`config.mk`:
```
export PLATFORM = ihp-sg13g2
export DESIGN_NAME = keypad_scanner
export DESIGN_NICKNAME = d
export VERILOG_FILES = /design/src/rtl/keypad_scanner.sv
export SDC_FILE = /design/constraint.sdc
export NUM_CORES = 1
export LEC_CHECK = 0
export ABC_CLOCK_PERIOD_IN_PS = 2770
export BUFFER_PORTS_ARGS = -buffer_cell sg13g2_buf_4
export CAP_MARGIN = 20
export CORE_ASPECT_RATIO = 0.75
export CORE_MARGIN = 25
export CORE_UTILIZATION = 52
export CTS_BUF_LIST = sg13g2_buf_8
export CTS_CLUSTER_SIZE = 5
export DETAILED_ROUTE_END_ITERATION = 12
export PLACE_DENSITY = 0.77
export SYNTH_ARGS = -nofsm -noshare
export SYNTH_HDL_FRONTEND = slang
export SYNTH_SLANG_ARGS = --single-unit
```
`constraint.sdc`:
```
create_clock -name clk -period 2.77 [get_ports clk]
set_clock_uncertainty 0.05 [all_clocks]
set_input_delay 0.277 -clock clk [delete_from_list [all_inputs] [get_ports clk]]
set_output_delay 0.277 -clock clk [all_outputs]
set_load 0.02 [all_outputs]
```
`src/rtl/keypad_scanner.sv`:
```
// keypad_scanner: scans a 4x4 active-low matrix keypad one row at a time,
// debounces presses and releases, and reports each accepted key once.
//
// Ports:
//   clk       - system clock, all logic on the rising edge
//   reset     - synchronous, active-high reset
//   cols      - column lines (active-low, pulled up, asynchronous to clk)
//   rows      - row drive (active-low, exactly one bit low)
//   key       - code of the last accepted key, 4*row + col
//   key_valid - one-cycle pulse when a new key is accepted
//   value     - four hex digits of entry, newest digit in [3:0]
module keypad_scanner #(
  parameter logic [19:0] SCAN_DIV = 20'd50000,
  parameter logic [3:0]  DEBOUNCE = 4'd4
) (
  input  logic        clk,
  input  logic        reset,
  input  logic [3:0]  cols,
  output logic [3:0]  rows,
  output logic [3:0]  key,
  output logic        key_valid,
  output logic [15:0] value
);

  localparam int unsigned DivW = 20;
  localparam int unsigned CntW = 4;

  typedef enum logic [1:0] {
    SCAN,
    DEBOUNCE_PRESS,
    PRESSED,
    DEBOUNCE_RELEASE
  } state_e;

  logic [3:0]      sync1_q, cs_q;
  logic [DivW-1:0] div_q, div_d;
  state_e          state_q, state_d;
  logic [3:0]      rows_q, rows_d;
  logic [1:0]      row_idx_q, row_idx_d;
  logic [3:0]      code_q, code_d;
  logic [CntW-1:0] cnt_q, cnt_d;
  logic [3:0]      key_q, key_d;
  logic            key_valid_q, key_valid_d;
  logic [15:0]     value_q, value_d;

  logic            sample_c;
  logic            col_ok_c;
  logic [1:0]      col_idx_c;
  logic [3:0]      new_code_c;
  logic            accept_c;
  logic            advance_c;

  // Two-flop synchroniser for the asynchronous column lines.
  always_ff @(posedge clk) begin
    if (reset) begin
      sync1_q <= 4'b1111;
      cs_q    <= 4'b1111;
    end else begin
      sync1_q <= cols;
      cs_q    <= sync1_q;
    end
  end

  // Scan divider: one sample per SCAN_DIV cycles.
  assign sample_c = (div_q == SCAN_DIV - 20'd1);
  assign div_d    = sample_c ? '0 : div_q + DivW'(1);

  // A key is only recognised when exactly one column is pulled low.
  always_comb begin
    col_ok_c  = 1'b0;
    col_idx_c = 2'd0;
    case (cs_q)
      4'b1110: begin col_ok_c = 1'b1; col_idx_c = 2'd0; end
      4'b1101: begin col_ok_c = 1'b1; col_idx_c = 2'd1; end
      4'b1011: begin col_ok_c = 1'b1; col_idx_c = 2'd2; end
      4'b0111: begin col_ok_c = 1'b1; col_idx_c = 2'd3; end
      default: begin col_ok_c = 1'b0; col_idx_c = 2'd0; end
    endcase
  end

  assign new_code_c = {row_idx_q, col_idx_c};

  // Next-state and registered-output logic.
  always_comb begin
    state_d     = state_q;
    rows_d      = rows_q;
    row_idx_d   = row_idx_q;
    code_d      = code_q;
    cnt_d       = cnt_q;
    key_d       = key_q;
    key_valid_d = 1'b0;
    value_d     = value_q;
    accept_c    = 1'b0;
    advance_c   = 1'b0;

    unique case (state_q)
      SCAN: begin
        if (sample_c) begin
          if (col_ok_c) begin
            code_d = new_code_c;
            cnt_d  = CntW'(1);
            if (DEBOUNCE <= 4'd1) accept_c = 1'b1;
            else                  state_d  = DEBOUNCE_PRESS;
          end else begin
            advance_c = 1'b1;
          end
        end
      end

      DEBOUNCE_PRESS: begin
        if (sample_c) begin
          if (col_ok_c && (new_code_c == code_q)) begin
            cnt_d = cnt_q + CntW'(1);
            if (cnt_q + CntW'(1) >= DEBOUNCE) accept_c = 1'b1;
          end else begin
            // Bounce: rescan the same row on the next sample.
            state_d = SCAN;
            cnt_d   = '0;
          end
        end
      end

      PRESSED: begin
        if (sample_c && !col_ok_c) begin
          if (DEBOUNCE <= 4'd1) begin
            state_d   = SCAN;
            cnt_d     = '0;
            advance_c = 1'b1;
          end else begin
            state_d = DEBOUNCE_RELEASE;
            cnt_d   = CntW'(1);
          end
        end
      end

      DEBOUNCE_RELEASE: begin
        if (sample_c) begin
          if (!col_ok_c) begin
            if (cnt_q + CntW'(1) >= DEBOUNCE) begin
              state_d   = SCAN;
              cnt_d     = '0;
              advance_c = 1'b1;
            end else begin
              cnt_d = cnt_q + CntW'(1);
            end
          end else begin
            // Key still (or again) down: no new key_valid.
            state_d = PRESSED;
            cnt_d   = '0;
          end
        end
      end

      default: begin
        state_d = SCAN;
        cnt_d   = '0;
      end
    endcase

    if (accept_c) begin
      state_d     = PRESSED;
      cnt_d       = '0;
      key_d       = new_code_c;
      key_valid_d = 1'b1;
      value_d     = {value_q[11:0], new_code_c};
    end

    if (advance_c) begin
      rows_d    = {rows_q[2:0], rows_q[3]};
      row_idx_d = row_idx_q + 2'd1;
    end
  end

  // State and output registers.
  always_ff @(posedge clk) begin
    if (reset) begin
      div_q       <= '0;
      state_q     <= SCAN;
      rows_q      <= 4'b1110;
      row_idx_q   <= 2'd0;
      code_q      <= 4'd0;
      cnt_q       <= '0;
      key_q       <= 4'd0;
      key_valid_q <= 1'b0;
      value_q     <= 16'h0000;
    end else begin
      div_q       <= div_d;
      state_q     <= state_d;
      rows_q      <= rows_d;
      row_idx_q   <= row_idx_d;
      code_q      <= code_d;
      cnt_q       <= cnt_d;
      key_q       <= key_d;
      key_valid_q <= key_valid_d;
      value_q     <= value_d;
    end
  end

  assign rows      = rows_q;
  assign key       = key_q;
  assign key_valid = key_valid_q;
  assign value     = value_q;

endmodule

```
# --- Word level (Yosys, flattened, before mapping) ---
# Index checks and enable logic that the tools add are counted.
word_totals:
  out_inout_bits: 25
  reg_bits: 65
op_classes:
  mux: 31
  n_lt_le_gt_ge: 1
  eq_ne: 23
  reduce_logical: 11
  addsub: 3
op_table:
  columns: ["op", "count"]
  rows:
  - ["$mux W4", 8]
  - ["$ne A3 B3 Y1 const B", 7]
  - ["$add A20 B1 Y20 const B", 1]
  - ["$eq A20 B16 Y1 const B", 1]
  - ["$mux W2", 9]
  - ["$pmux W4 S4", 1]
  - ["$reduce_and A7 Y1", 2]
  - ["$eq A4 B4 Y1 const B", 3]
  - ["$ne A2 B2 Y1 const B", 6]
  - ["$mux W1", 10]
  - ["$pmux W2 S4", 1]
  - ["$pmux W2 S3", 1]
  - ["$reduce_and A5 Y1", 1]
  - ["$add A4 B1 Y4 const B", 1]
  - ["$eq A2 B2 Y1 const B", 2]
  - ["$eq A4 B3 Y1 const B", 1]
  - ["$eq A4 B4 Y1", 1]
  - ["$ge A4 B3 Y1 const B", 1]
  - ["$ne A4 B4 Y1 const B", 1]
  - ["$reduce_or A2 Y1", 2]
  - ["$reduce_or A4 Y1", 1]
  - ["$reduce_and A3 Y1", 1]
  - ["$add A2 B1 Y2 const B", 1]
  - ["$eq A2 B1 Y1 const B", 1]
  - ["other kinds (4)", 5]

# --- Longest topological paths before layout ---
logic_depth:
  word_depth: 9
  depth_mapped: 7
  depth_no_buf: 6

# --- Least setup slack after synthesis ---
# Ideal clock, no wire load.
synth_path:
  path_kind: "flip-flop to flip-flop"
  from: "register div_q[1]"
  to: "register div_q[19]"
  required_time_ps: 2595
  period_less_slack_ps: 1406
  setup_slack_ps: 1364
  setup_time_ps: 125
  n_path_buf: 0
  arrival_time_ps: 1231
  stages_incl_launch_ff: 7
  path_cell_list: "dfrbpq_1 > and4_2 > nand4_1 > nor4_2 > nand4_1 > or3_1 > a21oi_1"
synth_via:
  elab_chain_len: 2
  elab_cells_between_ends: 3
  cone_classes: "1 x add/sub; 1 x eq/ne; 1 x reduce/logical"
synth_rtl:
  columns: ["element", "line", "rtl"]
  rows:
  - ["from (decl)", "36", "logic [DivW-1:0] div_q, div_d;"]
  - ["from (signal assigned)", "187", "div_q <= div_d;"]
  - ["branches (longest 2 deep; another with $add A20 B1 Y20)", null, null]
# Parallel ways; which one is timed is not known.
# A chain may end at the register's enable or synchronous reset.

# --- Worst setup path in the final report ---
layout_path:
  from: "register div_q[7]"
  to: "register value_q[11], in the netlist value[11]"
layout_via:
  elab_chain_len: 3
layout_rtl:
  columns: ["element", "line", "rtl"]
  rows:
  - ["$eq A20 B16 Y1", "65", "assign sample_c = (div_q == SCAN_DIV - 20'd1);"]
  - ["$mux W1", "111", "if (sample_c) begin"]
  - ["$mux W1", "96", "unique case (state_q)"]
  - ["to (signal assigned)", "195", "value_q <= value_d;"]
  - ["to (decl)", "44", "logic [15:0] value_q, value_d;"]
# No other way between the ends.

==> metrics.csv <==
metric;value;unit
wl_metal4;45;um
clkSlewWorstSetupHoldPaths;0.03;ns
drc;0;
insertion_delay;0.22;ns
path_cells;nor4_1 > and4_1 > nand4_1 > nor4_2 > buf_1 > buf_2 > buf_1 > nand2_1 > a21oi_1;
grtUsagemetal2;0.1181;
worstPathArrival;1.84;ns
cp_slowest_cell;nor4_2;
die_h;138.4;um
postCtsHoldBufs;0;
synth_compound_area_frac;0.05963;
setup_tns;0;ns
route.vias.total;2227;
pin_count;31;
metal3_usage;0.09379;
ant_nets;0;
cap_violations;0;
powerDensity;286.4;mW/mm2
grt_pass1_wl;13.94;mm
fp.coreArea;0.009740;mm2
crit_required;2.81;ns
drtPass1Iterations;4;
muxShareOfSynthArea;0.02681;
rrSetupSlack;0.97;ns
grtUsageTotal;0.05245;
placed_area;0.006276;mm2
wl_metal3;4.075;mm
period_share;0.6492;
synth_most_common_cell;dfrbpq_1;
synth.distinct_cells;30;
drive_gt1_frac;0.1223;
routed_via_density;5.341;
synth_xor_area_frac;0.07239;
drv_fanout;1;
cts_tree;done;
synth-seq-cells;61;
fmax;556.1;MHz
violations;fanout limit;
hold_viol;0;
synthCells;308;
dieArea;0.02322;mm2
synthTopCellsByCount;dfrbpq_1, nor2_1, nand2_1;
wl_per_cell;20.09;um
port_buffers;30;
wl_metal2;4.258;mm
grt_start_max_net_pins;17;
grt_pass1_vias;2413;
ys_top_cells_by_area;dfrbpq_1, nor2_1, xor2_1, a21oi_1, nand2_1;
status;complete, but fails checks;
metal4_usage;0.0001911;
syn_avg_cell_area;17.58;um2
synth_top_area_frac;0.5520;
ys.flop_type;dfrbpq_1;
rsz0062_at_grt;false;
ys_seq_area_frac;0.5520;
start_util;0.5559;
grt.overflow.total;0;
clockBufferDepth;2;
drt_first_iter_violations;80;
slowest_delay;0.24;ns
p_leak;225.4;nW
yosys.area_share.simple;0.2567;
clock-sinks;61;
ys_warn_count;1;
worst_pin_slew;0.3405;ns
drv_slew;0;
setup_viol;0;
h-tree-depth;4;
synth_top_area_cell;dfrbpq_1;
post_cts.repair.setup_buffers;0;
irDropWorstVdd;3.679;mV
holdCritPathClass;primary input to flop;
ctsResizeCount;0;
cts_root_buf;buf_8;
netlist_area;0.005414;mm2
dp_hpwl;6.482;mm
nets;422;
num_rows;22;
tapCellCount;0;
area_growth;23.63;%
diodes;0;
design_area;0.006693;mm2
wl;8.379;mm
cp_max_fo;8;
min_period;1.798;ns
die_w;167.8;um
maxSlewHeadroom;0.8642;
cp_common_cell;buf_1;
grt-busiest-layer;Metal2;
cts_buffers;17;
worstSetupEndpointType;flop;
path_class;flop to flop;
synth_comb_area_leader;simple AND/OR/NAND/NOR gates;
grt_antenna_before_repair;0;
gp_congestion;0.5041;
start_kind;flop;
sequential cells by signal, summed over array words and instances (netlist names):
register and cells:
code_q 4, key_valid 1, sync1_q 4, cnt_q 4, rows 4, key 3, cs_q 4, value 13
div_q 20, state_q 2, row_idx_q 2
kinds of logic after synthesis:
logic type / count (synthesis)
XOR/XNOR: 27
multiplexers: 8
AO/OA/AOI/OAI: 34
AND/OR/NAND/NOR: 152
other: 1
flip-flops: 61
buffers and inverters: 25
path summary, 6_finish.rpt:
kind | start | to | depth (start not counted)
worst max-delay path | div_q[7]$_SDFF_PP0_ | value[11]$_SDFFE_PP0P_ | 9
worst min-delay path | reset | value[9]$_SDFFE_PP0P_ | 2
worst max register to register | div_q[7]$_SDFF_PP0_ | value[11]$_SDFFE_PP0P_ | 9
worst min register to register | sync1_q[0]$_SDFF_PP1_ | cs_q[0]$_SDFF_PP1_ | 1
worst max-delay path, delay by kind of cell (launching register included):
family / cells / cell delay, ns
and+or+nand+nor: 5 / 0.84
buffers and inverters: 3 / 0.44
DFF: 1 / 0.23
AOI/OAI and AO/OA: 1 / 0.09
final cells by class:
cell class | instances | area [um2]
Clock buffer | 17 | 401.0
Clock inverter | 3 | 16.33
Fill cell | 474 | 3046
Inverter | 9 | 48.99
Multi-Input combinational cell | 221 | 2250
Sequential cell | 61 | 2988
Tie cell | 61 | 442.7
Timing Repair Buffer | 45 | 546.1
layout by cell type (no fill, tap or decap), drive strengths merged:
| master | instances |
|---|---|
| nand2 | 26 |
| dfrbpq | 61 |
| nor4 | 8 |
| nor3 | 6 |
| and3 | 4 |
| a21oi | 24 |
| nor2b | 7 |
| mux2 | 8 |
| a221oi | 1 |
| a21o | 1 |
| a22oi | 3 |
| inv | 12 |
| nand4 | 12 |
| tiehi | 61 |
| xor2 | 15 |
| buf | 62 |
| or4 | 2 |
| nand3b | 2 |
| nand2b | 18 |
| or3 | 2 |
| and4 | 3 |
| o21ai | 5 |
| nor2 | 32 |
| nand3 | 7 |
| or2 | 15 |
| xnor2 | 12 |
| and2 | 8 |
layer usage:
layer / up-vias / part of all wire
Metal5: - / 0
Metal4: 0 / 0.0054
Metal3: 18 / 0.49
Metal2: 961 / 0.51
Metal1: 1248 / -
report_power, final:
part	switching [mW]	internal, mW
clock	0.236	0.448
combinational	0.0268	0.0153
sequential	0.00484	1.19
through the flow:
stage / worst slack, ns / std cells / power [mW] / hold slack, ns / utilization
final: 0.9717 / 417 / 1.917 / 0.1613 / 0.6872
after global routing: 0.7606 / 417 / 1.980 / 0.1285 / 0.6872
after global placement: 1.065 / 397 / 1.240 / 0.2190 / 0.6444
after CTS: 0.9637 / 417 / 1.932 / 0.1505 / 0.6872
after floorplan: 1.364 / 368 / 1.230 / 0.2165 / -
after detailed placement: 0.9764 / 397 / 1.241 / 0.2211 / 0.6444
Note: power is estimated with default switching activity, not from simulation.
